==> config.mk <==
export PLATFORM = ihp-sg13g2
export DESIGN_NAME = spi_target_flat
export DESIGN_NICKNAME = d
export VERILOG_FILES = /design/src/rtl/spi_target_pkg.sv /design/src/rtl/spi_target_if.sv /design/src/rtl/spi_target_pin_sync.sv /design/src/rtl/spi_target.sv /design/src/flat_wrapper.sv
export SDC_FILE = /design/constraint.sdc
export NUM_CORES = 1
export LEC_CHECK = 0
export BUFFER_PORTS_ARGS = -buffer_cell sg13g2_buf_4
export CORE_UTILIZATION = 55
export CTS_BUF_LIST = sg13g2_buf_16
export DETAILED_ROUTE_END_ITERATION = 8
export PLACE_DENSITY = 0.89
export SYNTH_ARGS = -nofsm -noshare
export SYNTH_HDL_FRONTEND = slang
export SYNTH_HIERARCHICAL = 1
export SYNTH_SLANG_ARGS = --single-unit
==> constraint.sdc <==
create_clock -name CLKOSC -period 1.3 [get_ports CLKOSC]
set_input_delay 0.13 -clock CLKOSC [delete_from_list [all_inputs] [get_ports CLKOSC]]
set_output_delay 0.13 -clock CLKOSC [all_outputs]
set_load 0.02 [all_outputs]
==> src/rtl/spi_target_pkg.sv <==
// Shared types and constants for the DFB board SPI target: FSM state encoding,
// frame geometry and the default byte sent when nothing is queued.
package dfb_spi_pkg;

  typedef enum logic [1:0] {
    IDLE  = 2'd0,
    LOAD  = 2'd1,
    SHIFT = 2'd2
  } state_e;

  localparam int          SPI_BITS          = 8;
  localparam int          CNT_W             = 4;
  localparam logic [CNT_W-1:0] LAST_BIT     = 4'd7;
  localparam logic [7:0]  DEFAULT_IDLE_BYTE = 8'hFF;

endpackage

==> src/rtl/spi_target_if.sv <==
// CLKOSC-domain byte handshake between the SPI target and its user logic.
// TX: TX_LOAD writes TX_DATA only while TX_READY=1. RX: RX_VALID holds until RX_ACK.
interface spi_target_if;
  import dfb_spi_pkg::*;

  logic [7:0] TX_DATA;
  logic       TX_LOAD;
  logic       TX_READY;
  logic [7:0] RX_DATA;
  logic       RX_VALID;
  logic       RX_ACK;
  logic       RX_OVERRUN;
  logic       FRAME_ERR;
  logic       BUSY;
  state_e     state_dbg;

  modport master (
    output TX_DATA, TX_LOAD, RX_ACK,
    input  TX_READY, RX_DATA, RX_VALID, RX_OVERRUN, FRAME_ERR, BUSY, state_dbg
  );

  modport slave (
    input  TX_DATA, TX_LOAD, RX_ACK,
    output TX_READY, RX_DATA, RX_VALID, RX_OVERRUN, FRAME_ERR, BUSY, state_dbg
  );

endinterface

==> src/rtl/spi_target_pin_sync.sv <==
// Pin synchroniser with registered edge detect; level_o is delayed to line up
// with rise_o/fall_o so consumers see a consistent snapshot.
module spi_pin_sync #(
  parameter int   STAGES    = 2,
  parameter logic RESET_VAL = 1'b0
) (
  input  logic clk_i,
  input  logic rst_i,
  input  logic pin_i,
  output logic level_o,
  output logic rise_o,
  output logic fall_o
);

  logic [STAGES-1:0] sync_q;
  logic              prev_q;
  logic              rise_q;
  logic              fall_q;

  always_ff @(posedge clk_i or posedge rst_i) begin
    if (rst_i) begin
      sync_q <= {STAGES{RESET_VAL}};
      prev_q <= RESET_VAL;
      rise_q <= 1'b0;
      fall_q <= 1'b0;
    end else begin
      sync_q <= {sync_q[STAGES-2:0], pin_i};
      prev_q <= sync_q[STAGES-1];
      rise_q <= sync_q[STAGES-1] & ~prev_q;
      fall_q <= ~sync_q[STAGES-1] & prev_q;
    end
  end

  assign level_o = prev_q;
  assign rise_o  = rise_q;
  assign fall_o  = fall_q;

endmodule

==> src/rtl/spi_target.sv <==
// SPI mode-0 target, MSB first, 8-bit frames, pins oversampled on CLKOSC.
// Define SPI_TARGET_ECHO_EN to echo the last received byte when no TX byte is queued.
module spi_target
  import dfb_spi_pkg::*;
#(
  parameter int         SYNC_STAGES = 2,
  parameter logic [7:0] IDLE_BYTE   = DEFAULT_IDLE_BYTE
) (
  input  logic CLKOSC,
  input  logic RST,
  input  logic SPI_CS_N,
  input  logic SPI_SCK,
  input  logic SPI_MOSI,
  output logic SPI_MISO,
  output logic SPI_MISO_OE,
  spi_target_if.slave hs
);

  logic cs_n_s, cs_rise, cs_fall;
  logic sck_s, sck_rise, sck_fall;
  logic unused_sck;
  logic [SYNC_STAGES:0] mosi_q;
  logic mosi_s;

  state_e           state_q, state_d;
  logic [CNT_W-1:0] bitcnt_q;
  logic [7:0]       shift_rx_q;
  logic [7:0]       shift_tx_q;
  logic             miso_q;
  logic [7:0]       hold_q;
  logic             hold_full_q;
  logic [7:0]       rx_data_q;
  logic             rx_valid_q;
  logic             rx_ovr_q;
  logic             frame_err_q;

  logic       in_shift, bit_rise, byte_done, reload;
  logic [7:0] rx_byte, idle_src, tx_src;

  spi_pin_sync #(.STAGES(SYNC_STAGES), .RESET_VAL(1'b1)) u_cs_sync (
    .clk_i(CLKOSC), .rst_i(RST), .pin_i(SPI_CS_N),
    .level_o(cs_n_s), .rise_o(cs_rise), .fall_o(cs_fall)
  );

  spi_pin_sync #(.STAGES(SYNC_STAGES), .RESET_VAL(1'b0)) u_sck_sync (
    .clk_i(CLKOSC), .rst_i(RST), .pin_i(SPI_SCK),
    .level_o(sck_s), .rise_o(sck_rise), .fall_o(sck_fall)
  );

  assign unused_sck = sck_s;

  // One extra flop so MOSI has the same latency as the registered SCK edge.
  always_ff @(posedge CLKOSC or posedge RST) begin
    if (RST) mosi_q <= '0;
    else     mosi_q <= {mosi_q[SYNC_STAGES-1:0], SPI_MOSI};
  end
  assign mosi_s = mosi_q[SYNC_STAGES];

  assign in_shift  = (state_q == SHIFT);
  assign bit_rise  = in_shift & sck_rise & ~cs_rise;
  assign rx_byte   = {shift_rx_q[6:0], mosi_s};
  assign byte_done = bit_rise & (bitcnt_q == LAST_BIT);
  assign reload    = (state_q == LOAD) | byte_done;

`ifdef SPI_TARGET_ECHO_EN
  // At a byte boundary the byte just assembled is the "last complete" one.
  assign idle_src = byte_done ? rx_byte : rx_data_q;
`else
  assign idle_src = IDLE_BYTE;
`endif
  assign tx_src = hold_full_q ? hold_q : idle_src;

  always_ff @(posedge CLKOSC or posedge RST) begin
    if (RST) state_q <= IDLE;
    else     state_q <= state_d;
  end

  always_comb begin
    state_d = state_q;
    case (state_q)
      IDLE:    if (cs_fall) state_d = LOAD;
      LOAD:    state_d = cs_rise ? IDLE : SHIFT;
      SHIFT:   if (cs_rise) state_d = IDLE;
      default: state_d = IDLE;
    endcase
  end

  always_comb begin
    SPI_MISO_OE = 1'b0;
    SPI_MISO    = 1'b1;
    case (state_q)
      LOAD: begin
        SPI_MISO_OE = 1'b1;
        SPI_MISO    = tx_src[7];
      end
      SHIFT: begin
        SPI_MISO_OE = 1'b1;
        SPI_MISO    = miso_q;
      end
      default: ;
    endcase
  end

  always_ff @(posedge CLKOSC or posedge RST) begin
    if (RST) begin
      bitcnt_q    <= '0;
      shift_rx_q  <= '0;
      shift_tx_q  <= '0;
      miso_q      <= 1'b1;
      hold_q      <= '0;
      hold_full_q <= 1'b0;
      rx_data_q   <= '0;
      rx_valid_q  <= 1'b0;
      rx_ovr_q    <= 1'b0;
      frame_err_q <= 1'b0;
    end else begin
      frame_err_q <= in_shift & cs_rise & (bitcnt_q != '0);

      if (!in_shift || cs_rise || byte_done) bitcnt_q <= '0;
      else if (bit_rise)                     bitcnt_q <= bitcnt_q + 4'd1;

      if (bit_rise) shift_rx_q <= rx_byte;

      // Bit 7 goes out at reload; falls after bits 1..7 present the rest.
      if (reload) begin
        shift_tx_q <= tx_src;
        miso_q     <= tx_src[7];
      end else if (in_shift && sck_fall && bitcnt_q != '0) begin
        shift_tx_q <= {shift_tx_q[6:0], 1'b0};
        miso_q     <= shift_tx_q[6];
      end

      if (reload && hold_full_q) begin
        hold_full_q <= 1'b0;
      end else if (hs.TX_LOAD && !hold_full_q) begin
        hold_q      <= hs.TX_DATA;
        hold_full_q <= 1'b1;
      end

      if (byte_done) begin
        rx_data_q  <= rx_byte;
        rx_valid_q <= 1'b1;
        rx_ovr_q   <= ~hs.RX_ACK & (rx_ovr_q | rx_valid_q);
      end else if (hs.RX_ACK) begin
        rx_valid_q <= 1'b0;
        rx_ovr_q   <= 1'b0;
      end
    end
  end

  assign hs.TX_READY   = ~hold_full_q;
  assign hs.RX_DATA    = rx_data_q;
  assign hs.RX_VALID   = rx_valid_q;
  assign hs.RX_OVERRUN = rx_ovr_q;
  assign hs.FRAME_ERR  = frame_err_q;
  assign hs.BUSY       = ~cs_n_s;
  assign hs.state_dbg  = state_q;

endmodule

==> src/flat_wrapper.sv <==
// flat-port wrapper written by rule: the top's interface ports become plain ports
module spi_target_flat import dfb_spi_pkg::*;
#(
  parameter int         SYNC_STAGES = 2,
  parameter logic [7:0] IDLE_BYTE   = DEFAULT_IDLE_BYTE
)
  (CLKOSC, RST, SPI_CS_N, SPI_SCK, SPI_MOSI, SPI_MISO, SPI_MISO_OE, hs_TX_DATA, hs_TX_LOAD, hs_RX_ACK, hs_TX_READY, hs_RX_DATA, hs_RX_VALID, hs_RX_OVERRUN, hs_FRAME_ERR, hs_BUSY, hs_state_dbg);
  spi_target_if hs_i ();
  input  logic CLKOSC;
  input  logic RST;
  input  logic SPI_CS_N;
  input  logic SPI_SCK;
  input  logic SPI_MOSI;
  output logic SPI_MISO;
  output logic SPI_MISO_OE;
  input wire logic [$bits(hs_i.TX_DATA)-1:0] hs_TX_DATA;
  input wire logic [$bits(hs_i.TX_LOAD)-1:0] hs_TX_LOAD;
  input wire logic [$bits(hs_i.RX_ACK)-1:0] hs_RX_ACK;
  output wire logic [$bits(hs_i.TX_READY)-1:0] hs_TX_READY;
  output wire logic [$bits(hs_i.RX_DATA)-1:0] hs_RX_DATA;
  output wire logic [$bits(hs_i.RX_VALID)-1:0] hs_RX_VALID;
  output wire logic [$bits(hs_i.RX_OVERRUN)-1:0] hs_RX_OVERRUN;
  output wire logic [$bits(hs_i.FRAME_ERR)-1:0] hs_FRAME_ERR;
  output wire logic [$bits(hs_i.BUSY)-1:0] hs_BUSY;
  output wire logic [$bits(hs_i.state_dbg)-1:0] hs_state_dbg;
  assign hs_i.TX_DATA = hs_TX_DATA;
  assign hs_i.TX_LOAD = hs_TX_LOAD;
  assign hs_i.RX_ACK = hs_RX_ACK;
  assign hs_TX_READY = hs_i.TX_READY;
  assign hs_RX_DATA = hs_i.RX_DATA;
  assign hs_RX_VALID = hs_i.RX_VALID;
  assign hs_RX_OVERRUN = hs_i.RX_OVERRUN;
  assign hs_FRAME_ERR = hs_i.FRAME_ERR;
  assign hs_BUSY = hs_i.BUSY;
  assign hs_state_dbg = hs_i.state_dbg;
  spi_target #(.SYNC_STAGES(SYNC_STAGES), .IDLE_BYTE(IDLE_BYTE)) u_core (.CLKOSC(CLKOSC), .RST(RST), .SPI_CS_N(SPI_CS_N), .SPI_SCK(SPI_SCK), .SPI_MOSI(SPI_MOSI), .SPI_MISO(SPI_MISO), .SPI_MISO_OE(SPI_MISO_OE), .hs(hs_i));
endmodule
==> Word-level counts from Yosys, hierarchy flattened <==
Index checks and enable logic that the tools add are counted.
{ "totals": {"output_inout_bits": 17, "wordCells": 81, "regBits": 54} }
{ "classes": {"n_addsub": 1, "eq_ne": 5, "mux": 18, "n_reduce_logical": 17, "n_bitwise": 20} }
{ "op_table": {"columns": ["operator", "count"], "rows": [
  ["$mux 7", 2],
  ["$and 1x1->1", 10],
  ["$mux 1", 8],
  ["$mux 4", 2],
  ["$mux 8", 1],
  ["$not 1->1", 8],
  ["$reduce_bool 2->1", 4],
  ["$mux 2", 3],
  ["$pmux 2 s3", 1],
  ["$add 4x1->4 const B", 1],
  ["$eq 4x3->1 const B", 1],
  ["$logic_and 1x1->1", 4],
  ["$ne 2x2->1 const B", 2],
  ["$reduce_and 2->1", 2],
  ["$reduce_bool 4->1", 1],
  ["$eq 2x1->1 const B", 1],
  ["$eq 2x2->1 const B", 1],
  ["$logic_not 1->1", 2],
  ["$logic_not 2->1", 1],
  ["$logic_or 1x1->1", 2],
  ["$or 1x1->1", 2],
  ["$pmux 1 s2", 1],
  ["$reduce_or 2->1", 1]
]} }

==> Longest topological paths before layout <==
Gate-level depths: netlist of run 1.
{ "depth": {"word_depth": 8, "ltp_mapped": 6} }

==> Hierarchy <==
The synthesis of run 1 kept the hierarchy.
{ "modules_own_cells": {"columns": ["mod", "n_inst", "cells_per_inst", "area_each_um2"], "rows": [
  ["spi_target", 1, 137, 3362.0],
  ["spi_pin_sync at u_core.u_cs_sync", 1, 10, 286.7],
  ["spi_pin_sync at u_core.u_sck_sync", 1, 8, 268.5]
]} }

==> Least setup slack after synthesis of run 1 <==
No wires, ideal clock.
{ "synth_timing": {"path_type": "reg-to-reg", "from": "register u_core.state_q[0], in the netlist u_core/hs.state_dbg[0]", "to": "register u_core.shift_tx_q[2]", "stages_incl_launch_ff": 5, "period_less_slack_ns": 1.114, "t_required_ns": 1.178, "setup_slack_ns": 0.186, "arrival_ns": 0.992, "n_path_buf": 0, "cell_sequence": "dfrbpq_1 nand2b_2 nor3_2 mux2_1 mux2_1"} }
{ "synth_via": {"elab_chain_len": 6, "word_cells_on_any_way": 10, "cone_classes": "2 x eq/ne; 1 x mux; 4 x bitwise; 3 x reduce/logical"} }
{ "synth_lines": {"columns": ["element", "line_no", "source"], "rows": [
  ["start, declared", "spi_target.sv:25", "state_e state_q, state_d;"],
  ["start signal, assigned", "spi_target.sv:75", "else state_q <= state_d;"],
  ["$eq 2x2->1", "spi_target.sv:59", "assign in_shift = (state_q == SHIFT);"],
  ["$and 1x1->1 (2 in a row)", "spi_target.sv:60", "assign bit_rise = in_shift & sck_rise & ~cs_rise;"],
  ["$and 1x1->1", "spi_target.sv:62", "assign byte_done = bit_rise & (bitcnt_q == LAST_BIT);"],
  ["$or 1x1->1", "spi_target.sv:63", "assign reload = (state_q == LOAD) | byte_done;"],
  ["$mux 7 or $reduce_bool 2->1 (tied branches)", null, null],
  ["end signal, assigned", "spi_target.sv:126", "shift_tx_q <= tx_src;"],
  ["end signal, assigned", "spi_target.sv:129", "shift_tx_q <= {shift_tx_q[6:0], 1'b0};"],
  ["end, declared", "spi_target.sv:28", "logic [7:0] shift_tx_q;"]
]} }
Parallel ways exist; a longest one is shown, timed or not.
A chain may end at the register's enable or synchronous reset.

==> Worst setup path in the final report of run 1 <==
{ "layout_timing": {"from": "register u_core.state_q[0], in the netlist u_core/hs.state_dbg[0]", "to": "register u_core.shift_tx_q[5]"} }
The elaborated chain is that of the path after synthesis.

==> results of run 1 <==
-- cells in the mapped netlist --
master           count  share of area [%]
sg13g2_a22oi_1       1               0.28
sg13g2_nand3_1       3               0.69
sg13g2_nor2_1        3               0.56
sg13g2_a21o_1        1               0.32
sg13g2_and2_1        2               0.46
sg13g2_nor3_1        3               0.69
sg13g2_buf_4         1               0.37
sg13g2_nor2b_2       2               0.65
sg13g2_nand2b_2      1               0.37
sg13g2_nor2b_1       5                1.2
sg13g2_nand2b_1      8                1.9
sg13g2_or2_1         1               0.23
sg13g2_o21ai_1       1               0.23
sg13g2_a21oi_1       2               0.46
sg13g2_dfrbpq_1     54                 68
sg13g2_nor3_2        2               0.83
sg13g2_xnor2_1       3                1.1
sg13g2_buf_1         2               0.37
sg13g2_nand2_1       3               0.56
sg13g2_and3_1        1               0.32
sg13g2_nor4_1        1               0.28
sg13g2_a21oi_2       1               0.37
sg13g2_buf_8         1               0.60
sg13g2_mux2_1       38                 18
sg13g2_inv_1        15                2.1
-- area by class of cell --
| type | count | share of cell area, % |
|---|---|---|
| Sequential cell | 54 | 54.6 |
| Multi-Input combinational cell | 82 | 23.5 |
| Timing Repair Buffer | 45 | 11.5 |
| Clock buffer | 9 | 8.43 |
| Inverter | 15 | 1.69 |
| Clock inverter | 2 | 0.225 |
-- power by group through the flow --
stage	clock network [mW]	registers (mW)	logic, mW
global route	1.53	2.85	0.619
CTS	1.48	2.82	0.569
detailed placement	0	2.83	0.562
floorplan	0	2.78	0.429
global placement	0	2.81	0.547
finish	1.46	2.81	0.563
-- state kept, by name, indices dropped and copies added (netlist names), 2 cells and up --
| name | cells |
|---|---|
| u_core/hold_q | 8 |
| u_core/hs.RX_DATA | 8 |
| u_core/shift_rx_q | 7 |
| u_core/shift_tx_q | 7 |
| u_core/bitcnt_q | 4 |
| u_core/mosi_q | 3 |
| u_core/hs.state_dbg | 2 |
| u_core/u_cs_sync/sync_q | 2 |
| u_core/u_sck_sync/sync_q | 2 |
-- logic make-up (layout without fill, tap and decap cells) --
logic type	after synthesis	in the layout	synth area share, %
flip-flops	54	54	67.5
multiplexers	38	38	17.6
AND/OR/NAND/NOR	35	35	8.66
buffers and inverters	19	71	3.43
AO/OA/AOI/OAI	6	6	1.67
XOR/XNOR	3	3	1.11
-- per-stage QoR --
step / setup WS, ns / power, mW / util [%]
detailed placement: 0.128 / 3.39 / 66.3
CTS: 0.120 / 4.87 / 72.6
floorplan: 0.186 / 3.21 / -
global placement: 0.199 / 3.36 / 66.3
finish: 0.109 / 4.83 / 72.6
global route: 0.0364 / 5.00 / 72.6
-- worst reg2reg max path: stages, from the launching register on --
cell and delay, ns:
sg13g2_dfrbpq_1 0.20, sg13g2_nand2b_2 0.18, sg13g2_nor3_2 0.32, sg13g2_mux2_1 0.24, sg13g2_mux2_1 0.12
-- per-layer routing --
metal	vias up	GRT usage, %	share of wire, %
Metal1	666	-	-
Metal2	554	15.6	59
Metal3	2	8.41	41
Metal4	0	0	0.037
Metal5	-	0	0
-- path summary, 6_finish.rpt --
path	endpoint	depth (start not counted)	start
worst min register to register	u_core/u_sck_sync/sync_q[1]	0	u_core/u_sck_sync/sync_q[0]
min in group asynchronous	u_core/hold_q[7]	2	RST
max in group asynchronous	u_core/mosi_q[2]	4	RST
worst max-delay path	u_core/shift_tx_q[5]	4	u_core/hs.state_dbg[0]
worst max register to register	u_core/shift_tx_q[5]	4	u_core/hs.state_dbg[0]
worst min-delay path	u_core/u_sck_sync/sync_q[0]	1	SPI_SCK
==> metrics list, run 1 <==
* Power per Cell Area: 998 nW/um^2
- Final hold analysis gives a worst-case slack of just under 0.06 ns.
* Max Slew Vio Count: 0
* Detailed-routing wirelength on Metal2: between 3 and 4 mm
- The sequential cells in the finished layout cover a total of approximately 2600 sq um.
- Path class of the lowest-slack min-delay path: in2reg
* Switching power total: about 0.78 mW
* Number of antenna violations at the first check in global routing: 0
* Data arrival time of the critical path: 1.23 ns
* Post-synthesis net count: 170
- Of the total power, combinational logic draws a little under an eighth.
- Compared with the post-synthesis result, the final layout area differs by 23.6%.
* Max transition margin: between 80 and 90%
- Element type at the critical path end: flip-flop
* Net count, final: about 220
* FF+latch count, synth: 54
- In this run the remaining antenna-violating nets after routing total 0.
- Clock Skews: ~0.0035 ns
* Post-detailed-placement half-perimeter wirelength: 4.13 mm
- I/O pin count: 32
- Largest fanout of any net on the critical path: 8
* Clk buf depth: 2
- Number of hold-repair buffers added at the cts stage: 0
- Crit share post-route: around nine tenths
- Number of setup violations in the final report: 0
- In this run the horizontal extent of the chip is between 100 and 150 um.
- Of the cells placed in the final design, the portion with a size suffix greater than 1 is 22.7%.
- The initial utilization of the core area, before any placement, comes to between 50% and 60%.
* Sequential share of power: between 50% and 60%
- The tool flagged a number of max-cap violations equal to 0.
- Length of routed Metal3 wiring: 2.23 mm
- Post-route DRC violation count: 0
* Routed wl Metal4: around 2 um
* Number of global-route vias before repair: roughly 1.4k
* Total setup buffers inserted after CTS: 0
* CTS tree: done
- Counting tap cells, the placed design contains a total of 196 instances.
* FILL cells: ~260
- The floorplan step defined a die boundary enclosing ~14000 sq um.
* Die boundary height: ~120 um
- Entering global routing, the biggest net connects 9 pins.
- Count of buffering cells on the critical path with inverters included: 0
- Leftover overflow at the end of global routing: 0
- Most common cell after layout, fill and taps aside: sg13g2_dfrbpq_1
- 0 antenna diodes ended up in the layout.
- For this run, the number of standard cells in the final layout without fillers is just over 200.
- Post-CTS repair changed the size of 0 cells.
* Cell-internal power: between 4 and 5 mW
- The number of clock buffers added by TritonCTS is 9.
- By instance count, the cell type seen most on the critical path is sg13g2_mux2_1.
- The cell count after synthesis came out at about 160.
- The setup path with the least slack is of type reg2reg.
* Commonest cells after routing, fill and taps aside: sg13g2_dfrbpq_1, sg13g2_mux2_1, sg13g2_buf_4
- Leak: around 160 nW
* Row Count: 21
- The clock reaches the later pin of the worst-skew pair after 0.16 ns.
* Delay-heaviest family, CP: simple AND/OR/NAND/NOR gates
- At the end of routability-driven placement, the weighted congestion stood at 0.481.
* CTS HTree Levels: 3
- Summed negative setup slack over all endpoints: 0 ns
- Number of vias after detailed routing: around 1.2k
- Pins over their fanout limit: 0
- Post-layout min period: around 1.2 ns
* RSZ-0062 raised after global routing: false
* Final instance area: around 4800 sq um
- Each instance of the synthesized netlist takes up on average 25.3 sq um.
- Count of TritonRoute iterations in the first routing pass: 4
- Stage delay of the slowest cell on the critical path: roughly 0.32 ns
- Slowest CP cell: sg13g2_nor3_2
- Multi-input gate area: 1140 sq um
* Core Footprint: 6670 sq um
- Crit start category: flip-flop
- Vias per cell: 5.90
* Number of distinct library cells after synthesis: 25
- Global routing used under 10% of the available tracks.
- The flow inserted 0 tap cells.
- Fmax achieved: approximately 840 MHz
- The first global-routing pass estimated slightly above 9 mm of wire.
* Post-synthesis cell area: 3920 sq um
- The run finished with clean final reports.
- Average wire per standard cell: between 20 and 30 um
- Net switching is 16.2% of the power.
* Crit path required time: ~1.3 ns
- Drt initial violations: 55
- The placed instances occupy a cell area of about 4400 sq um.
- Worst-path clk slew: around 0.02 ns
* Share of total power in the clock network: a little under a third
- Sequence of cells on the critical path: nand2b_2, nor3_2, mux2_1, mux2_1
- Routed wire length: between 5 and 6 mm
* Final hold violations: 0
- Root buffer selected by CTS: sg13g2_buf_16
* Yosys warns: 6
- Setup slack on the worst reg-to-reg path comes out at 0.11 ns.
- Slew at the pin closest to its max-slew limit: between 0.3 and 0.4 ns
* Number of buffer cells added on primary ports: 31
- Sink count of the clock tree: 54
- The worst-case IR drop observed on VDD is approximately 6.3 mV.
* Sequential-to-total area share from yosys stat: around 68%
Power figures use the tool's default switching activity.
==> inputs of run 2 (changes only) <==
Settings changed: CORE_UTILIZATION 55 to 60, CTS_CLUSTER_DIAMETER from default to 120, PLACE_DENSITY 0.89 to 0.95.
Clock period 1.3 ns to 1.4 ns, I/O delays scaled along.
==> run 2 against run 1 <==
Worst hold slack improved by 0.0091 ns. Maximum frequency decreased by 0.92%. Count of clock-buffer cells in the layout unchanged. Combinational power decreased by 5.3%. Cell area decreased by 0.60%. Largest cell class unchanged. Largest power group unchanged.
==> metrics list, run 2 (synthesis gave the netlist of run 1 again) <==
- The later pin in the worst-skew pair is clocked with a latency of approximately 0.16 ns.
- Worst setup timing slack at the placement stage: roughly 0.21 ns
* Crit path required time: 1.44 ns
* Final WS setup: 0.198 ns
- Post-layout min period: 1.20 ns
* Worst setup startpoint: u_core/hs.state_dbg[0]
* Area Growth Syn to Fin: 22.9%
- At the worst endpoint, the arrival time is 1.24 ns.
* Peak supply drop: 5.87 mV
- Count of TritonRoute iterations in the first routing pass: 4
- Power per Cell Area: just over 900 nW/um^2
- Across the run, the number of max-cap violations was 0.
- Hold Startpoint: SPI_SCK
* CTS Buf Count: 9
- Clock tree synthesis selected as its root buffer the cell sg13g2_buf_16.
- Total setup buffers inserted after CTS: 0
- Row Count: 21
* Utilization after layout: between 70 and 80%
* Number of tap cells added at floorplan: 0
- Leak: roughly 140 nW
- Summing over every cut layer, the via total after detailed routing is about 1.3k.
- Adding up every negative setup slack in the final design gives 0 ns.
* Antenna fix cells: 0
- Post-detailed-placement half-perimeter wirelength: between 4 and 5 mm
- Slew at the pin closest to its max-slew limit: 0.328 ns
- The die covers around 13000 sq um.
- The number of hold violations in the final report was 0.
* Number of setup violations in the final report: 0
- No sink is reached through more buffers than the 2 on the longest clock path.
- The run finished with clean final reports.
* Most common cell after layout, fill and taps aside: sg13g2_dfrbpq_1
- Hold slack final: just under 0.07 ns
* RSZ-0062 raised after global routing: false
- Global routing finished with a remaining overflow of 0.
* Max Slew Vio Count: 0
- After clock tree synthesis, the repair step resized 0 gates.
* Vias per cell: around 6.2
- In the final design database the tool counted roughly 220 nets.
- Across every metal layer, demand over resource in global routing totals under 10%.
- Entering global routing, the biggest net connects 9 pins.
* Worst-path clk slew: around 0.020 ns
* Fraction of layout instances using a drive strength above 1: around 23%
* Final cell count without fillers: ~200
- Fmax achieved: roughly 830 MHz
- The number of global-route vias before repair was about 1.4k.
* Crit share post-route: 85.9%
* Die boundary height: around 120 um
- Global-route wire length before repair: roughly 9.5 mm
- From left edge to right edge, the die measures 116 um.
* Average wire per standard cell: 28.5 um
* Launch instance of the worst register-to-register path: u_core/hs.state_dbg[0]
- The max-fanout violation count was 0.
* Sink count of the clock tree: 54
- 32 I/O pins were placed.
- Worst Setup Path Type: reg2reg
- Initial Util: between 60% and 70%
- Routed wire length: slightly below 6 mm
- Core Footprint: 6360 sq um
* Final weighted congestion in routability-driven placement: 0.505
- Hold repair after CTS inserted 0 buffers.
- Headroom to the max-slew limit came out at 86.9%.
- On the final layout, the worst clock skew is 0.00372 ns.
- Number of antenna violations at the first check in global routing: 0
* Cell count after placement: approximately 190
* ANT nets after route: 0
* Post-route DRC violation count: 0
* Drt initial violations: 47
- Path class of the lowest-slack min-delay path: in2reg
- Element type at the critical path end: flip-flop
- Largest fanout of any net on the critical path: 8
- Number of buffer cells added on primary ports: 31
- CTS tree: done
* Crit start category: flip-flop
- The H-tree was split into 3 levels.
- Commonest cells after routing, fill and taps aside: sg13g2_dfrbpq_1, sg13g2_mux2_1, sg13g2_buf_4
==> run 2: area by class of cell <==
cell class              count  area (sq um)
inverters                  15          81.6
fillers                   238          1550
multi-input cells          82          1140
repair buffers             42           530
flip-flops and latches     54          2650
clock inverters             2          10.9
clock buffers               9           408
==> run 2: final timing paths <==
| check | end | cells past startpoint | slack, ns |
|---|---|---|---|
| max reg2reg | u_core/shift_tx_q[6] | 4 | 0.20 |
| min reg2reg | u_core/mosi_q[2] | 0 | 0.19 |
| min | u_core/u_sck_sync/sync_q[0] | 1 | 0.07 |
| max in group asynchronous | u_core/hs.RX_DATA[4] | 3 | 0.74 |
| max | u_core/shift_tx_q[6] | 4 | 0.20 |
| min in group asynchronous | u_core/u_sck_sync/sync_q[1] | 2 | 0.28 |
==> run 2: worst max-delay path, cell delays in order (launching register included) <==
cell and delay, ns:
sg13g2_dfrbpq_1 0.21, sg13g2_nand2b_2 0.20, sg13g2_nor3_2 0.32, sg13g2_mux2_1 0.24, sg13g2_mux2_1 0.12
==> run 2: through the flow <==
stage | total power [mW] | instance area (sq um)
6_report | 4.51 | 4810
2_1_floorplan | 2.98 | 3920
3_3_place_gp | 3.11 | 4390
5_1_grt | 4.65 | 4810
3_5_place_dp | 3.16 | 4390
4_1_cts | 4.53 | 4810
==> run 2: where the power goes <==
part | internal (mW) | switching, mW | total [mW]
registers | 2.49 | 0.126 | 2.62
logic | 0.327 | 0.206 | 0.533
clock network | 0.938 | 0.415 | 1.35
==> run 2: metal layers <==
metal | track usage, % | vias to the layer above | wire length (um)
Metal5 | 0 | - | 0
Metal4 | 0 | 0 | 50
Metal3 | 8.98 | 12 | 2380
Metal2 | 17.5 | 594 | 3390
Metal1 | - | 659 | -
